**config.mk**
```make
export PLATFORM = asap7
export DESIGN_NAME = btn_conditioner
export DESIGN_NICKNAME = d
export VERILOG_FILES = /design/src/rtl/btn_pkg.sv /design/src/rtl/btn_conditioner_sync2.sv /design/src/rtl/btn_conditioner.sv
export SDC_FILE = /design/constraint.sdc
export NUM_CORES = 1
export LEC_CHECK = 0
export BUFFER_PORTS_ARGS = -buffer_cell BUFx2_ASAP7_75t_R
export CAP_MARGIN = 0
export CORE_AREA = 1.2 1.2 5.7 10.2
export CORNER = TC
export CTS_CLUSTER_DIAMETER = 15
export DETAILED_ROUTE_END_ITERATION = 10
export DIE_AREA = 0 0 6.9 11.4
export GPL_TIMING_DRIVEN = 0
export PLACE_DENSITY = 0.77
export SETUP_SLACK_MARGIN = 10.0
export SYNTH_ARGS = -nofsm -noshare
export SYNTH_HDL_FRONTEND = slang
export SYNTH_SLANG_ARGS = --single-unit
```
**constraint.sdc**
```tcl
# times in ps, capacitances in fF
create_clock -name clk -period 430 [get_ports clk]
set_clock_uncertainty 15 [all_clocks]
set_input_delay 43 -clock clk [delete_from_list [all_inputs] [get_ports clk]]
set_output_delay 43 -clock clk [all_outputs]
set_load 5 [all_outputs]
```
**src/rtl/btn_pkg.sv**
```systemverilog
// rtl/btn_pkg.sv - shared FSM encoding and default timing for the button conditioner
// Contents:
//   btn_state_e             - conditioner FSM states
//   DEFAULT_DEBOUNCE_CYCLES - stable cycles needed to accept a level change (10 ms at 100 MHz)
//   DEFAULT_HOLD_CYCLES     - pressed cycles that qualify a long press (1 s at 100 MHz)
package btn_pkg;

  typedef enum logic [1:0] {
    IDLE       = 2'd0,
    PRESS_DB   = 2'd1,
    PRESSED    = 2'd2,
    RELEASE_DB = 2'd3
  } btn_state_e;

  localparam int DEFAULT_DEBOUNCE_CYCLES = 1000000;
  localparam int DEFAULT_HOLD_CYCLES     = 100000000;

endpackage

```
**src/rtl/btn_conditioner_sync2.sv**
```systemverilog
// rtl/btn_conditioner_sync2.sv - two-flop synchronizer for an asynchronous input
// Ports:
//   clk - sampling clock
//   rst - asynchronous active-low reset, clears both flops
//   d   - asynchronous input
//   q   - synchronized output, lags d by two clk cycles
module sync2 (
  input  logic clk,
  input  logic rst,
  input  logic d,
  output logic q
);

  logic meta;

  always_ff @(posedge clk or negedge rst) begin
    if (!rst) begin
      meta <= 1'b0;
      q    <= 1'b0;
    end else begin
      meta <= d;
      q    <= meta;
    end
  end

endmodule

```
**src/rtl/btn_conditioner.sv**
```systemverilog
// rtl/btn_conditioner.sv - debounced button level with press/release/long-press strobes
// Macro BTN_LONG_PRESS_EN compiles in the hold counter and long_pulse; without it
// long_pulse is tied low and HOLD_CYCLES has no effect.
// Ports:
//   clk           - master clock
//   rst           - asynchronous active-low reset
//   btn_raw       - asynchronous mechanical button, active-high
//   btn_level     - debounced button level
//   press_pulse   - one-cycle strobe on an accepted press
//   release_pulse - one-cycle strobe on an accepted release
//   long_pulse    - one-cycle strobe once a press has been held HOLD_CYCLES cycles
module btn_conditioner
  import btn_pkg::*;
#(
  parameter int DEBOUNCE_CYCLES = DEFAULT_DEBOUNCE_CYCLES,
  parameter int HOLD_CYCLES     = DEFAULT_HOLD_CYCLES
) (
  input  logic clk,
  input  logic rst,
  input  logic btn_raw,
  output logic btn_level,
  output logic press_pulse,
  output logic release_pulse,
  output logic long_pulse
);

  localparam int DW = $clog2(DEBOUNCE_CYCLES + 1);
  // The cycle in which IDLE/PRESSED first sees the new level is the first stable
  // cycle, so the debounce state only has to witness DEBOUNCE_CYCLES-1 more.
  localparam logic [DW-1:0] DB_LAST   = DW'((DEBOUNCE_CYCLES >= 2) ? DEBOUNCE_CYCLES - 2 : 0);
  localparam bit            DB_SINGLE = (DEBOUNCE_CYCLES <= 1);

  logic          btn_sync;
  btn_state_e    state, state_nxt;
  logic [DW-1:0] db_cnt, db_cnt_nxt;
  logic          press_nxt, release_nxt;

  sync2 u_sync (
    .clk (clk),
    .rst (rst),
    .d   (btn_raw),
    .q   (btn_sync)
  );

  always_ff @(posedge clk or negedge rst) begin
    if (!rst) begin
      state         <= IDLE;
      db_cnt        <= '0;
      press_pulse   <= 1'b0;
      release_pulse <= 1'b0;
    end else begin
      state         <= state_nxt;
      db_cnt        <= db_cnt_nxt;
      press_pulse   <= press_nxt;
      release_pulse <= release_nxt;
    end
  end

  always_comb begin
    state_nxt   = state;
    db_cnt_nxt  = db_cnt;
    press_nxt   = 1'b0;
    release_nxt = 1'b0;
    unique case (state)
      IDLE: begin
        if (btn_sync) begin
          db_cnt_nxt = '0;
          if (DB_SINGLE) begin
            state_nxt = PRESSED;
            press_nxt = 1'b1;
          end else begin
            state_nxt = PRESS_DB;
          end
        end
      end
      PRESS_DB: begin
        if (!btn_sync) begin
          state_nxt = IDLE;
        end else if (db_cnt >= DB_LAST) begin
          state_nxt = PRESSED;
          press_nxt = 1'b1;
        end else begin
          db_cnt_nxt = db_cnt + 1'b1;
        end
      end
      PRESSED: begin
        if (!btn_sync) begin
          db_cnt_nxt = '0;
          if (DB_SINGLE) begin
            state_nxt   = IDLE;
            release_nxt = 1'b1;
          end else begin
            state_nxt = RELEASE_DB;
          end
        end
      end
      RELEASE_DB: begin
        if (btn_sync) begin
          state_nxt = PRESSED;
        end else if (db_cnt >= DB_LAST) begin
          state_nxt   = IDLE;
          release_nxt = 1'b1;
        end else begin
          db_cnt_nxt = db_cnt + 1'b1;
        end
      end
      default: state_nxt = IDLE;
    endcase
  end

  assign btn_level = (state == PRESSED) || (state == RELEASE_DB);

`ifdef BTN_LONG_PRESS_EN
  localparam int            HW       = $clog2(HOLD_CYCLES + 1);
  localparam logic [HW-1:0] HOLD_MAX = HW'(HOLD_CYCLES);

  logic [HW-1:0] hold_cnt;

  // The count survives a release glitch (RELEASE_DB back to PRESSED) and restarts
  // only on a newly accepted press. Leaving to IDLE clears it, which also keeps
  // long_pulse from landing on the same cycle as release_pulse.
  always_ff @(posedge clk or negedge rst) begin
    if (!rst) begin
      hold_cnt   <= '0;
      long_pulse <= 1'b0;
    end else begin
      long_pulse <= 1'b0;
      if (press_nxt || !(state_nxt inside {PRESSED, RELEASE_DB})) begin
        hold_cnt <= '0;
      end else if (hold_cnt != HOLD_MAX) begin
        hold_cnt   <= hold_cnt + 1'b1;
        long_pulse <= (hold_cnt == HOLD_MAX - 1'b1);
      end
    end
  end
`else
  logic unused_hold_cfg;
  assign unused_hold_cfg = ^HOLD_CYCLES;
  assign long_pulse      = 1'b0;
`endif

endmodule

```
**asap7_excerpts/config.mk**
```make
# Some lines of asap7/config.mk
# A value set with ?= is a default, which the design's own settings replace.
export DONT_USE_CELLS          = *x1p*_ASAP7* *xp*_ASAP7*
export DONT_USE_CELLS          += SDF* ICG*
export IO_PLACER_H             ?= M4
export IO_PLACER_V             ?= M5
export PLACE_DENSITY ?= 0.60
export MIN_ROUTING_LAYER       ?= M2
export MIN_CLK_ROUTING_LAYER   ?= M4
export MAX_ROUTING_LAYER       ?= M7
```
**asap7_excerpts/tech.lef**
```lef
# Some lines of asap7/lef/asap7_tech_1x_201209.lef
LAYER M2
  TYPE ROUTING ;
  DIRECTION HORIZONTAL ;
  WIDTH 0.018 ;
  PITCH 0.045 0.036 ;
END M2
LAYER M3
  TYPE ROUTING ;
  DIRECTION VERTICAL ;
  PITCH 0.036 ;
  WIDTH 0.018 ;
END M3
LAYER M4
  TYPE ROUTING ;
  DIRECTION HORIZONTAL ;
  PITCH 0.048 ;
  WIDTH 0.024 ;
END M4
LAYER M5
  TYPE ROUTING ;
  DIRECTION VERTICAL ;
  PITCH 0.048 ;
  WIDTH 0.024 ;
END M5
LAYER M6
  TYPE ROUTING ;
  DIRECTION HORIZONTAL ;
  PITCH 0.064 ;
  WIDTH 0.032 ;
END M6
LAYER M7
  TYPE ROUTING ;
  DIRECTION VERTICAL ;
  PITCH 0.064 ;
  WIDTH 0.032 ;
  TYPE ROUTING ;
  DIRECTION VERTICAL ;
END M7
# Some lines of asap7/lef/asap7sc7p5t_28_R_1x_220121a.lef
SITE asap7sc7p5t
  CLASS CORE ;
  SIZE 0.054 BY 0.270 ;
END asap7sc7p5t
```
**asap7_excerpts/setRC.tcl**
```tcl
# Some lines of asap7/setRC.tcl
# kohm/um and fF/um, for estimates until the routed wires are extracted.
set_layer_rc -layer M2 -resistance 4.62311E-02 -capacitance 1.84542E-01
set_layer_rc -layer M3 -resistance 3.63251E-02 -capacitance 1.53955E-01
set_layer_rc -layer M4 -resistance 2.03083E-02 -capacitance 1.89434E-01
set_layer_rc -layer M5 -resistance 1.93005E-02 -capacitance 1.71593E-01
set_layer_rc -layer M6 -resistance 1.18619E-02 -capacitance 1.76146E-01
set_layer_rc -layer M7 -resistance 1.25311E-02 -capacitance 1.47030E-01
set_wire_rc -signal -resistance 3.23151E-02 -capacitance 1.73323E-01
set_wire_rc -clock -resistance 5.13971E-02 -capacitance 1.44549E-01
```
**asap7_excerpts/cells.lib**
```liberty
/* Parts of the Liberty data used for synthesis and timing (excerpt, values as in the source). It
   holds, for a selection of cell families, the type with the most instances after synthesis of run
   1. Some cells of the worst setup path after synthesis of run 1 are included. Delay tables are
   given for some arcs of that path. Units and nominal conditions, the same in each file, are given
   once. Other cells, attributes and tables are omitted. */
/* asap7/lib/NLDM/asap7sc7p5t_INVBUF_RVT_TT_nldm_220122.lib.gz */
library (asap7sc7p5t_INVBUF_RVT_TT_nldm_211120) {
  delay_model : table_lookup;
  capacitive_load_unit (1,ff);
  leakage_power_unit : "1pW";
  time_unit : "1ps";
  voltage_unit : "1V";
  input_threshold_pct_fall : 50;
  input_threshold_pct_rise : 50;
  nom_temperature : 25;
  nom_voltage : 0.7;
  output_threshold_pct_fall : 50;
  output_threshold_pct_rise : 50;
  slew_lower_threshold_pct_fall : 10;
  slew_lower_threshold_pct_rise : 10;
  slew_upper_threshold_pct_fall : 90;
  slew_upper_threshold_pct_rise : 90;
  operating_conditions (PVT_0P7V_25C) {
    process : 1;
    temperature : 25;
    voltage : 0.7;
  }
  cell (INVx1_ASAP7_75t_R) {
    area : 0.04374;
    leakage_power () {
      value : 51.1588;
    }
    pin (Y) {
      direction : output;
      function : "!A";
    }
    pin (A) {
      direction : input;
      capacitance : 0.619928;
    }
  }
}
/* asap7/lib/NLDM/asap7sc7p5t_OA_RVT_TT_nldm_211120.lib.gz */
library (asap7sc7p5t_OA_RVT_TT_nldm_211120) {
  lu_table_template (delay_template_7x7_x1) {
    variable_1 : input_net_transition;
    variable_2 : total_output_net_capacitance;
  }
  cell (OA211x2_ASAP7_75t_R) {
    area : 0.11664;
    pin (Y) {
      direction : output;
      function : "(A1 * B * C) + (A2 * B * C)";
      timing () {
        related_pin : "A2";
        timing_sense : positive_unate;
        timing_type : combinational;
        cell_fall (delay_template_7x7_x1) {
          index_1 ("5, 10, 20, 40, 80, 160, 320");
          index_2 ("1.44, 2.88, 5.76, 11.52, 23.04, 46.08, 92.16");
          values ( \
            "31.5578, 35.5282, 41.8861, 52.5695, 72.0952, 109.872, 184.95", \
            "32.887, 36.8456, 43.1907, 53.945, 73.4635, 111.245, 186.321", \
            "35.7935, 39.7477, 46.1009, 56.8596, 76.3913, 114.163, 189.254", \
            "42.454, 46.3592, 52.7151, 63.1819, 82.8913, 120.75, 195.743", \
            "53.2941, 57.3994, 63.9327, 74.7721, 94.315, 132.015, 206.982", \
            "68.507, 72.948, 79.8174, 90.9587, 110.754, 148.618, 223.711", \
            "90.3945, 95.163, 102.684, 114.278, 134.36, 172.45, 247.637" \
          );
        }
      }
    }
    pin (A1) {
      direction : input;
      capacitance : 0.488092;
    }
    pin (A2) {
      direction : input;
      capacitance : 0.516908;
    }
    pin (B) {
      direction : input;
      capacitance : 0.393812;
    }
    pin (C) {
      direction : input;
      capacitance : 0.404454;
    }
  }
}
/* asap7/lib/NLDM/asap7sc7p5t_SEQ_RVT_TT_nldm_220123.lib */
library (asap7sc7p5t_SEQ_RVT_TT_nldm_220123) {
  cell (DFFASRHQNx1_ASAP7_75t_R) {
    area : 0.37908;
    leakage_power () {
      value : 288.555;
    }
    pin (QN) {
      direction : output;
      function : "IQN";
    }
    pin (CLK) {
      direction : input;
      capacitance : 0.462899;
    }
    pin (D) {
      direction : input;
      capacitance : 0.561679;
    }
    pin (RESETN) {
      direction : input;
      capacitance : 0.73979;
    }
    pin (SETN) {
      direction : input;
      capacitance : 1.07945;
    }
    ff (IQN,IQNN) {
      clear : "!SETN";
      clocked_on : "CLK";
      next_state : "!D";
      preset : "!RESETN";
    }
  }
}
/* asap7/lib/NLDM/asap7sc7p5t_SIMPLE_RVT_TT_nldm_211120.lib.gz */
library (asap7sc7p5t_SIMPLE_RVT_TT_nldm_211120) {
  lu_table_template (delay_template_7x7_x1) {
    variable_1 : input_net_transition;
    variable_2 : total_output_net_capacitance;
  }
  cell (NOR2x1_ASAP7_75t_R) {
    area : 0.08748;
    leakage_power () {
      value : 82.0628;
    }
    pin (Y) {
      direction : output;
      function : "(!A * !B)";
    }
    pin (A) {
      direction : input;
      capacitance : 1.00136;
    }
    pin (B) {
      direction : input;
      capacitance : 1.01718;
    }
  }
  cell (OR3x1_ASAP7_75t_R) {
    area : 0.08748;
    pin (Y) {
      direction : output;
      function : "(A) + (B) + (C)";
      timing () {
        related_pin : "C";
        timing_sense : positive_unate;
        timing_type : combinational;
        cell_fall (delay_template_7x7_x1) {
          index_1 ("5, 10, 20, 40, 80, 160, 320");
          index_2 ("0.72, 1.44, 2.88, 5.76, 11.52, 23.04, 46.08");
          values ( \
            "27.9606, 31.5357, 37.4773, 47.77, 66.8839, 104.335, 178.991", \
            "29.074, 32.6708, 38.621, 48.8835, 68.0187, 105.477, 180.134", \
            "31.1625, 34.7543, 40.6799, 50.9759, 70.111, 107.56, 182.219", \
            "34.8504, 38.4776, 44.4442, 54.7112, 73.8859, 111.315, 185.969", \
            "40.131, 43.9123, 50.0861, 60.5315, 79.814, 117.305, 191.944", \
            "47.9471, 51.9898, 58.5046, 69.3361, 88.8213, 126.511, 201.259", \
            "60.1479, 64.6324, 71.6151, 82.9485, 102.859, 140.383, 215.225" \
          );
        }
      }
    }
    pin (A) {
      direction : input;
      capacitance : 0.591509;
    }
    pin (B) {
      direction : input;
      capacitance : 0.553062;
    }
    pin (C) {
      direction : input;
      capacitance : 0.553348;
    }
  }
}
```
Cells and area after synthesis of run 1, for the excerpt's cell types
cells by type
  library cell      count  area (sq um)
  INVx1             27     1.181
  DFFASRHQNx1       26     9.856
  NOR2x1            15     1.312
  OR3x1             11     0.962
  OA211x2           7      0.816
  other types (27)  78     8.471
  total             164    22.599

Worst setup path after synthesis of run 1, arc by arc
Ideal clock, no wire load.

launch
  path type = register to register
  clock arrival at the launching flip-flop = 0.0 ps

arcs
  library cell  arc        edges         input transition (ps)  load (fF)  cell delay (ps)
  DFFASRHQNx1   CLK -> QN  rise -> fall  0.0                    4.47       72.9
  OR4x2         B -> Y     fall -> fall  48.3                   2.63       56.7
  OR3x1         C -> Y     fall -> fall  21.9                   1.20       33.9
  BUFx6f        A -> Y     fall -> fall  16.0                   6.89       22.8
  OR5x1         D -> Y     fall -> fall  12.6                   0.52       45.1
  OA211x2       A2 -> Y    fall -> fall  14.7                   0.57       31.9
  AO21x2        B -> Y     fall -> fall  12.6                   0.56       25.2

at the end point
  arrival time = 288.4 ps
  required time = 406.6 ps
  slack = 118.2 ps

==> results of run 1 <==
worst paths after layout:
kind / start / to / slack, ps / cells after the start
worst max register to register: db_cnt[15] / db_cnt[1] / 95 / 5
worst max-delay path: db_cnt[15] / db_cnt[1] / 95 / 5
worst min-delay path: rst / db_cnt[9] / 16 / 3
worst min register to register: u_sync.meta / u_sync.q / 30 / 1
min in group clk: btn_raw / u_sync.meta / 18 / 4
max in group asynchronous: rst / state[1] / 355 / 3
per-stage QoR:
| stage | hold slack [ps] | std cells | util, % |
|---|---|---|---|
| 2_1_floorplan | 6.837 | 189 | - |
| 3_3_place_gp | 32.10 | 258 | 67.76 |
| 3_5_place_dp | 32.87 | 258 | 67.76 |
| 4_1_cts | 0.1036 | 265 | 69.09 |
| 5_1_grt | 15.15 | 267 | 69.47 |
| 6_report | 16.36 | 267 | 69.47 |
logic make-up (layout without fill, tap and decap cells):
family	count (synthesis)	count (layout)	share of synthesized area, %
xor gates and xnor gates	2	2	1.419
and+or+nand+nor	68	68	28.39
AOI/OAI and AO/OA	34	34	18.71
DFF	26	26	43.61
buffers and inverters	32	46	7.484
other	2	27	0.3871
timing repair:
item | CTS | global route
endpoints found under the hold margin | 27 | 6
endpoints found under the setup margin | 0 | 0
resized for setup | 0 | 0
hold buffers | 3 | 2
cells in the mapped netlist:
cell | count | area (um^2)
NOR2x1 | 15 | 1.312
AND2x2 | 8 | 0.6998
OA21x2 | 1 | 0.1021
AO21x1 | 8 | 0.6998
OR2x4 | 2 | 0.2333
TIELOx1 | 1 | 0.04374
NAND2x1 | 1 | 0.08748
AND3x1 | 11 | 0.9623
AND4x1 | 4 | 0.4082
AO21x2 | 1 | 0.1021
DFFASRHQNx1 | 26 | 9.856
BUFx2 | 3 | 0.2187
NOR3x1 | 1 | 0.1604
XOR2x2 | 1 | 0.1604
OR5x1 | 2 | 0.2333
BUFx6f | 2 | 0.2916
AO32x1 | 6 | 0.6998
AOI21x1 | 1 | 0.1166
AND5x1 | 3 | 0.3499
OA211x2 | 7 | 0.8165
OR2x2 | 3 | 0.2624
AO221x1 | 6 | 0.8748
AO31x2 | 1 | 0.2333
AO211x2 | 1 | 0.2333
OAI22x1 | 1 | 0.1458
INVx1 | 27 | 1.181
XNOR2x2 | 1 | 0.1604
OR4x2 | 2 | 0.2333
AOI221x1 | 1 | 0.2041
OR3x1 | 11 | 0.9623
OR4x1 | 5 | 0.5103
TIEHIx1 | 1 | 0.04374
layout make-up:
cell class / instances / area, um^2 / share of cell area, %
multi-input combinational: 104 / 10.96 / 41.25
sequential: 26 / 9.856 / 37.08
tap: 64 / 1.866 / 7.021
inverter: 27 / 1.181 / 4.443
tie: 27 / 1.181 / 4.443
timing repair buffer: 10 / 0.7290 / 2.743
buffer: 5 / 0.5103 / 1.920
clock buffer: 3 / 0.2187 / 0.8228
clock inverter: 1 / 0.07290 / 0.2743
critical path, stage by stage (launching register included):
cell and delay [ps]:
DFFASRHQNx1 86, AND5x1 51, AND5x1 54, AO21x1 29, AO21x1 41, AO221x1 38
state kept, by name, indices dropped and copies added (netlist names):
name / cells
u_sync.q: 1
db_cnt: 20
press_pulse: 1
u_sync.meta: 1
release_pulse: 1
state: 2
power groups by stage:
stage | Sequential (W) | Clock [W] | Combinational (W)
global placement | 0.0000533 | 0 | 0.0000156
finish | 0.0000518 | 0.0000310 | 0.0000169
floorplan | 0.0000527 | 0 | 0.0000127
CTS | 0.0000517 | 0.0000313 | 0.0000163
global route | 0.0000521 | 0.0000329 | 0.0000179
detailed placement | 0.0000534 | 0 | 0.0000159
metal layers:
layer / vias to the layer above / GRT usage [%] / part of all wire, % / routed length (um)
M7: - / 0 / 0 / 0
M5: 0 / 1.843 / 1.7 / 7
M6: 0 / 0 / 0 / 0
M4: 12 / 0.8247 / 4.1 / 17
M3: 65 / 16.19 / 62 / 255
M2: 969 / 12.01 / 32 / 133
M1: 638 / - / - / -
==> results.tsv, run 1 <==
metric	value	unit
outcome	completed	
Fmax	2987	MHz
Power Total	0.00009970	W
global-route wire length before repair	694	um
CP Launch Type	flip-flop	
Final setup viols	0	
# diodes	0	
vias in the first global route	1542	
worst path required time	450	ps
fin crit period	334.7	ps
Pleak	17.93	nW
DRT Wirelength	414	um
final worst-path setup slack	95.26	ps
setup bufs post-CTS	0	
Final TNS setup	0	ps
largest net degree at the start of global routing	27	
cells after synthesis	164	
Port-buffer cells	5	
CP arrival	355	ps
post-route ant nets	0	
CTS buffer count	3	
latest clock arrival within the worst-skew pair	53	ps
Die Span Y	11.40	um
most common cell after layout, fill and taps aside	INVx1	
number of remaining DRC errors	0	
Clock transition at path regs	48	ps
Root Buffer	BUFx2	
area growth from synthesis to layout	17.61	%
HP Class	primary input to asynchronous set/reset pin	
num ports	7	
Seq/Total Area, Yosys	43.61	%
crit path kind	flip-flop to flip-flop	
Seq cells post-synth	26	
Initial DRC Count	38	
Synth Area per Inst	0.1378	um^2
global route overflow	0	
DP HPWL	315.5	um
P_sw	0.00003794	W
Hold Vio Cnt, Final	0	
max_cap viols	0	
Netlist cell types	32	
most frequent cells in the layout	27 x INVx1, 26 x DFFASRHQNx1, 26 x TIEHIx1	
P_int	0.00006174	W
Starting Density	59.07	%
via-per-instance ratio	6.307	
H-tree depth	1	
RSZ-0062 raised after global routing	false	
Placement Setup Slack	105.7	ps
combinational power share	16.9	%
core area	38.26	um^2
switching share of power	38.06	%
Crit Path Max Fanout	8	
YS warnings	1	
clock network power share	31.1	%
Sink Count	26	
routed vias	1684	
CTS tree	built	
Cell Area, Synth	22.60	um^2
cell area after layout	26.58	um^2
Die ar.	78.66	um^2
Crit. End Element	flip-flop	
net total in the final layout	207	
CTS Buffer Depth	2	
placed cell area	25.92	um^2
Slew Limit Fails	0	
worst vdd ir	1518	uV
Slew Limit Headroom	64.17	%
PwrDens	3751	nW/um^2
drt wl/cell	1.551	um
sequential share of power	51.9	%
total track usage	6.517	%
Std-Cell Rows	32	
Tcrit/Tclk final	77.85	%
Worst-Margin Slew	114.7	ps
routability congestion estimate	0.5386	
share of layout cells above drive strength 1	23.15	%
number of fill cells	220	
Die W	6.900	um
First-pass DRT Iterations	3	
Power figures use the tool's default switching activity.
==> inputs of run 2 (changes only) <==
- ABC_AREA: default -> 1
- CORE_AREA: 1.2 1.2 5.7 10.2 -> 1.2 1.2 6.3 11.5
- DIE_AREA: 0 0 6.9 11.4 -> 0 0 7.5 12.7
- PLACE_DENSITY: 0.77 -> 0.78
- clock period: 430 -> 310 ps (I/O delays scaled with it)
==> run 2 against run 1 <==
Count of clock-buffer cells in the layout stayed put; flip-flop and latch count stayed put; sequential share of layout area is 11 points lower; synthesized cell count is 36% higher; final area is 40% higher; global-route usage is 0.17 points higher; non-clock buffer count is 31 higher; routed wire length is 27% higher.
==> results.tsv, run 2 <==
metric	value	unit	change
Most flops, register	db_cnt		
net total in the final layout	295		+43%
Crit Reg-Reg Startpoint	db_cnt[2]		
RSZ-0062 raised after global routing	false		
Crit. End Element	flip-flop		
number of remaining DRC errors	0		unchanged
Primary FF master, synth	DFFASRHQNx1		
Seq cells post-synth	26		unchanged
Post-synth ARST share	100.0	%	unchanged
Cell Area, Synth	30.02	um^2	+33%
CTS buffer count	3		unchanged
CTS Buffer Depth	2		unchanged
outcome	completed		
Die W	7.500	um	+8.7%
DP HPWL	375	um	+19%
final worst-path setup slack	16.16	ps	-79.10 ps
DRT Wirelength	524	um	+27%
Starting Density	59.84	%	+0.77 points
Port-buffer cells	5		unchanged
cell area after layout	37.19	um^2	+40%
First-pass DRT Iterations	2		-1
drt wl/cell	1.436	um	-7.4%
YS warnings	1		unchanged
CP Launch Type	flip-flop		
Power Total	0.0001309	W	+31%
Final setup viols	0		unchanged
crit path kind	flip-flop to flip-flop		
total track usage	6.686	%	+0.17 points
cell taking the most area after synthesis	DFFASRHQNx1		
core area	50.17	um^2	+31%
max_cap viols	0		unchanged
reg-to-reg slack, setup	16	ps	-79 ps
Sink Count	26		unchanged
worst vdd ir	2450	uV	+61%
Netlist cell types	25		-22%
# diodes	0		unchanged
most frequent cells in the layout	44 x OAI21x1, 28 x INVx1, 27 x BUFx3		
PwrDens	3520	nW/um^2	-6.2%
post-route ant nets	0		unchanged
CTS tree	built		
latest clock arrival within the worst-skew pair	53	ps	about the same
global route overflow	0		unchanged
most common cell after layout, fill and taps aside	OAI21x1		
HP Class	primary input to asynchronous set/reset pin		
fin crit period	293.8	ps	-40.90 ps
top-area cell type share of the netlist area	32.83	%	-11 points
vias in the first global route	1903		+23%
Die Span Y	12.70	um	+11%
Worst-Margin Slew	120.1	ps	+5.475 ps
Std-Cell Rows	37		+16%
Synth Area per Inst	0.1346	um^2	-2.3%
Tcrit/Tclk final	94.79	%	+17 points
largest net degree at the start of global routing	27		unchanged
number of fill cells	288		+31%
Hold Vio Cnt, Final	0		unchanged
biggest regs	db_cnt (20), state (2)		
worst path required time	347	ps	-102 ps
Crit Path Max Fanout	7		-1
Clock transition at path regs	46	ps	about the same
Seq/Total Area, Yosys	32.83	%	-11 points
top cells by area, synth	DFFASRHQNx1 33%, OAI21x1 17%, NOR2x1 7.6%, NAND2x1 4.4%, XOR2x2 4.3%		
Reg2Reg Depth	8		+3
Placement Setup Slack	2.438	ps	-103.2 ps
Root Buffer	BUFx2		
placed cell area	33.64	um^2	+30%
H-tree depth	1		unchanged
CP arrival	331	ps	-23 ps
area growth from synthesis to layout	23.90	%	
Util after Layout	74.14	%	+4.7 points
routed vias	2014		+20%
Die ar.	95.25	um^2	+21%
Initial DRC Count	26		-32%
max reg flops	20		unchanged
Pleak	31.54	nW	+76%
via-per-instance ratio	5.518		-13%
Synth top cells by count	44 x OAI21x1, 28 x INVx1, 26 x DFFASRHQNx1, 26 x NOR2x1, 15 x NAND2x1		
Slew Limit Headroom	62.46	%	-1.7 points
global-route wire length before repair	834	um	+20%
Slew Limit Fails	0		unchanged
Fmax	3403	MHz	+14%
share of layout cells above drive strength 1	30.24	%	+7.1 points
R2R Path End	db_cnt[13]		
count leader, synth	OAI21x1		
Final TNS setup	0	ps	unchanged
cells after synthesis	223		+36%
routability congestion estimate	0.4782		-11%
num ports	7		unchanged
[run 2: changes by cell type in the layout (fill, tap and decap cells not counted), moves of 7 or more]
| cell | change |
|---|---|
| BUFx3 | +27 |
| NOR2x2 | +10 |
| OR3x1 | -7 |
| NOR2x1 | +9 |
| OA211x2 | -7 |
| AOI21x1 | +9 |
| NAND2x2 | +7 |
| XOR2x2 | +7 |
| NAND2x1 | +14 |
| OAI21x1 | +44 |
[run 2: routing by layer]
metal  part of all wire (%)  vias up  wire [um]  GRT usage, %
M5                      2.1        0         11         2.302
M7                        0        -          0             0
M4                      3.4        9         18        0.7222
M6                        0        0          0             0
M2                       31     1140        163         11.32
M3                       63       48        331         17.25
M1                        -      817          -             -
[run 2: area by class of cell]
| class | count | area, um^2 | area share [%] |
|---|---|---|---|
| Tie cell | 27 | 1.181 | 3.175 |
| Clock buffer | 3 | 0.2187 | 0.5880 |
| Sequential cell | 26 | 9.856 | 26.50 |
| Buffer | 7 | 1.108 | 2.979 |
| Inverter | 34 | 1.662 | 4.469 |
| Timing Repair Buffer | 39 | 3.383 | 9.094 |
| Multi-Input combinational cell | 154 | 17.55 | 47.20 |
| Tap cell | 74 | 2.158 | 5.802 |
| Clock inverter | 1 | 0.07290 | 0.1960 |
[run 2: how the worst max path moves through the flow]
stage	startpoint	end	cells past startpoint
3_3_place_gp	db_cnt[15]	db_cnt[8]	9
5_1_grt	db_cnt[8]	db_cnt[2]	9
6_report	db_cnt[2]	db_cnt[13]	8
3_5_place_dp	db_cnt[15]	db_cnt[9]	9
4_1_cts	db_cnt[8]	db_cnt[2]	9
2_1_floorplan	db_cnt[15]	db_cnt[2]	9
[run 2: cell families (layout without fill, tap and decap cells)]
logic type	after synthesis	count (layout)	synth area share (%)
compound gates	65	65	24.19
xor+xnor	9	9	4.808
buf+inv	41	84	9.228
flops	26	26	32.83
other cells	2	27	0.2914
simple gates	80	80	28.65
[run 2: timing repair]
action,in CTS,in global routing
resized for setup,0,8
hold buffers,5,0
hold endpoints to repair,27,0
setup endpoints to repair,19,19
pin swaps,0,7
gates cloned,0,3
setup buffers,7,19
[run 2: critical path, stage by stage (launching register included)]
cell         delay, ps
DFFASRHQNx1         88
NOR2x2              29
NAND2x1             25
NOR2x1              16
NAND3x1             21
AOI21x1             31
BUFx3               37
OAI21x1             17
OAI21x1             12
[run 2: report_power, final]
part / internal, W / leakage (nW) / switching, W
Combinational: 0.00000848 / 27.5 / 0.0000165
Sequential: 0.0000594 / 3.80 / 0.00000298
Clock: 0.0000115 / 0.281 / 0.0000320
Total: 0.0000794 / 31.5 / 0.0000515
[run 2: per-stage QoR]
stage               hold WS [ps]  instances
floorplan                 -5.163        248
global placement           21.42        327
detailed placement         21.49        327
CTS                        2.520        343
global route               3.087        365
finish                     4.421        365
==> inputs of run 3 (changes only) <==
- PLACE_DENSITY: 0.78 -> 0.79
- SYNTH_HIERARCHICAL: default -> 1
- SYNTH_MINIMUM_KEEP_SIZE: default -> 0
==> run 3 against run 2 <==
Sequential share of layout area increased by 0.94 points; register-to-register slack got worse by 2 ps; count of clock-buffer cells in the layout unchanged; fmax shrank 0.66%.
==> results.tsv, run 3 <==
metric	value	unit	change
outcome	completed		
core area	50.17	um^2	unchanged
Critical Path, Cell by Cell	NOR2x2, AND2x2, NAND2x1, NOR2x1, XOR2x2, NAND2x1, OAI21x1		
DRT Wirelength	502	um	-4.2%
DP HPWL	374.8	um	about the same
most common cell after layout, fill and taps aside	OAI21x1		
CTS buffer count	3		unchanged
routed wl M3	316	um	-4.5%
Std-Cell Rows	37		unchanged
via-per-instance ratio	5.455		-1.1%
H-tree depth	1		unchanged
CTS Buffer Depth	2		unchanged
fin crit period	295.8	ps	+1.967 ps
max reg flops	20		unchanged
xor/xnor share of the synthesized area	3.184	%	-1.6 points
Worst-Margin Slew	116.0	ps	-4.106 ps
net total in the final layout	287		-2.7%
CP arrival	319	ps	-12 ps
routed vias	1942		-3.6%
most frequent cells in the layout	47 x OAI21x1, 34 x INVx1, 26 x DFFASRHQNx1, 26 x TIEHIx1, 23 x NAND2x1		
reg-to-reg slack, setup	14	ps	-2 ps
Die Span Y	12.70	um	unchanged
CP Launch Type	flip-flop		
number of fill cells	300		+4.2%
share of layout cells above drive strength 1	25.89	%	-4.4 points
Port-buffer cells	5		unchanged
Hold Vio Cnt, Final	0		unchanged
Power Total	0.0001308	W	about the same
Netlist cell types	26		+4.0%
Final setup viols	0		unchanged
Cell Area, Synth	30.22	um^2	+0.68%
num ports	7		unchanged
Post-synth ARST share	100.0	%	unchanged
placed cell area	33.80	um^2	+0.48%
Synth top cells by count	47 x OAI21x1, 34 x INVx1, 26 x DFFASRHQNx1, 23 x NAND2x1, 19 x NOR2x1		
Root Buffer	BUFx2		
cells after synthesis	228		+2.2%
Reg2Reg Depth	7		-1
global-route wire length before repair	865	um	+3.7%
YS warnings	33		+32
largest family of logic cells by synthesized area	simple AND/OR/NAND/NOR gates		
Most flops, register	db_cnt		
count leader, synth	OAI21x1		
CTS tree	built		
simple-gate area share of the yosys netlist	27.30	%	-1.4 points
Slew Limit Headroom	63.74	%	+1.3 points
Pleak	28.60	nW	-9.3%
biggest regs	db_cnt (20), state (2)		
worst vdd ir	1745	uV	-29%
max_cap viols	0		unchanged
Tcrit/Tclk final	95.42	%	+0.63 points
Slew Limit Fails	0		unchanged
Crit Reg-Reg Startpoint	db_cnt[0]		
top cells by area, synth	DFFASRHQNx1 33%, OAI21x1 18%, NAND2x1 6.7%, NOR2x1 5.5%, INVx1 4.9%		
drt wl/cell	1.410	um	-1.8%
Sink Count	26		unchanged
Adder-Cell Fraction of Synth Area	0	%	unchanged
Crit Path Max Fanout	5		-2
Final TNS setup	0	ps	unchanged
R2R Path End	db_cnt[13]		
routability congestion estimate	0.5140		+7.5%
Die ar.	95.25	um^2	unchanged
CP dominant cell by count	NAND2x1		
WP buf/inv	0		-1
Primary FF master, synth	DFFASRHQNx1		
RSZ-0062 raised after global routing	true		
Clock transition at path regs	44	ps	-3 ps
CP peak stage delay	87	ps	about the same
# diodes	0		unchanged
cell area after layout	35.93	um^2	-3.4%
Crit. End Element	flip-flop		
Seq cells post-synth	26		unchanged
Initial DRC Count	30		+15%
PwrDens	3641	nW/um^2	+3.4%
Slowest-stage cell, CP	DFFASRHQNx1		
total track usage	6.847	%	+0.16 points
compound-gate portion of the synthesized area	24.75	%	+0.56 points
post-route ant nets	0		unchanged
Synth Area per Inst	0.1326	um^2	-1.5%
top-area cell type share of the netlist area	32.61	%	-0.22 points
HP Class	primary input to asynchronous set/reset pin		
First-pass DRT Iterations	4		+2
Top delay family on crit path	simple AND/OR/NAND/NOR gates		
number of remaining DRC errors	0		unchanged
latest clock arrival within the worst-skew pair	52	ps	about the same
global route overflow	0		unchanged
largest net degree at the start of global routing	27		unchanged
Seq/Total Area, Yosys	32.61	%	-0.22 points
DR WL M4	12	um	-33%
Fmax	3381	MHz	-0.66%
Starting Density	60.24	%	+0.41 points
crit path kind	flip-flop to flip-flop		
vias in the first global route	1908		+0.26%
cell taking the most area after synthesis	DFFASRHQNx1		
worst path required time	333	ps	-14 ps
area growth from synthesis to layout	18.86	%	
DRT M2 WL	163	um	unchanged
Die W	7.500	um	unchanged
-- run 3: changes by cell type after synthesis, moves of 2 or more --
cell | previous run | this run
NAND2x1 | 15 | 23
NOR2x1 | 26 | 19
INVx1 | 28 | 34
NAND3x1 | 7 | 3
AOI21x1 | 10 | 7
OA21x2 | 0 | 3
OAI21x1 | 44 | 47
AND3x1 | 5 | 3
BUFx12f | 2 | 4
NAND2x2 | 7 | 5
NOR3x1 | 3 | 5
OR4x1 | 0 | 2
XOR2x2 | 8 | 6
-- run 3: how the worst max path moves through the flow --
stage | start | to | cells past startpoint | slack (ps)
finish | db_cnt[0] | db_cnt[13] | 7 | 14
floorplan | db_cnt[15] | db_cnt[14] | 10 | 26
detailed placement | db_cnt[10] | db_cnt[18] | 10 | 6
global route | db_cnt[14] | db_cnt[5] | 8 | 5
CTS | db_cnt[7] | db_cnt[18] | 10 | 10
global placement | db_cnt[10] | db_cnt[16] | 10 | 7
-- run 3: metrics by stage --
| stage | setup slack [ps] | hold slack (ps) | std cells | util [%] |
|---|---|---|---|---|
| 2_1_floorplan | 26.11 | -5.163 | 252 | - |
| 5_1_grt | 4.911 | 7.235 | 356 | 71.61 |
| 3_5_place_dp | 6.079 | 21.48 | 331 | 67.36 |
| 6_report | 14.20 | 4.453 | 356 | 71.61 |
| 3_3_place_gp | 7.083 | 21.39 | 331 | 67.36 |
| 4_1_cts | 10.31 | 6.873 | 346 | 69.75 |
-- run 3: logic make-up (layout without fill, tap and decap cells) --
logic type,after synthesis,after routing
compound gates,67,67
xor+xnor,6,6
buf+inv,49,79
flops,26,26
other cells,3,27
simple gates,77,77
-- run 3: area by class of cell --
cell class	instances	area [um^2]	share of cell area, %
multi-input combinational	150	16.75	46.63
timing repair buffer	27	2.216	6.169
inverter	39	1.837	5.114
buffer	10	1.706	4.748
tie	27	1.181	3.287
sequential	26	9.856	27.44
tap	74	2.158	6.006
clock buffer	3	0.2187	0.6088
-- run 3: worst min-delay path, delay by kind of cell --
| family | cells | cell delay, ps |
|---|---|---|
| buf+inv | 3 | 82 |
-- run 3: repair_timing --
action,in CTS,in global routing
gates resized for setup,0,1
setup buffers,7,10
hold buffers,5,0
endpoints found under the hold margin,27,0
pin swaps,0,6
setup endpoints to repair,19,20
-- run 3: routing by layer --
metal / GRT usage (%) / part of all wire (%) / vias up
M4: 0.7647 / 2.4 / 11
M1: - / - / 799
M2: 12.13 / 32 / 1089
M7: 0 / 0 / -
M5: 2.259 / 2.0 / 0
M6: 0 / 0 / 0
M3: 17.28 / 63 / 43
-- run 3: where the power goes --
| part | switching, W | internal [W] |
|---|---|---|
| Combinational | 0.0000178 | 0.0000112 |
| Sequential | 0.00000262 | 0.0000594 |
| Clock | 0.0000296 | 0.0000102 |
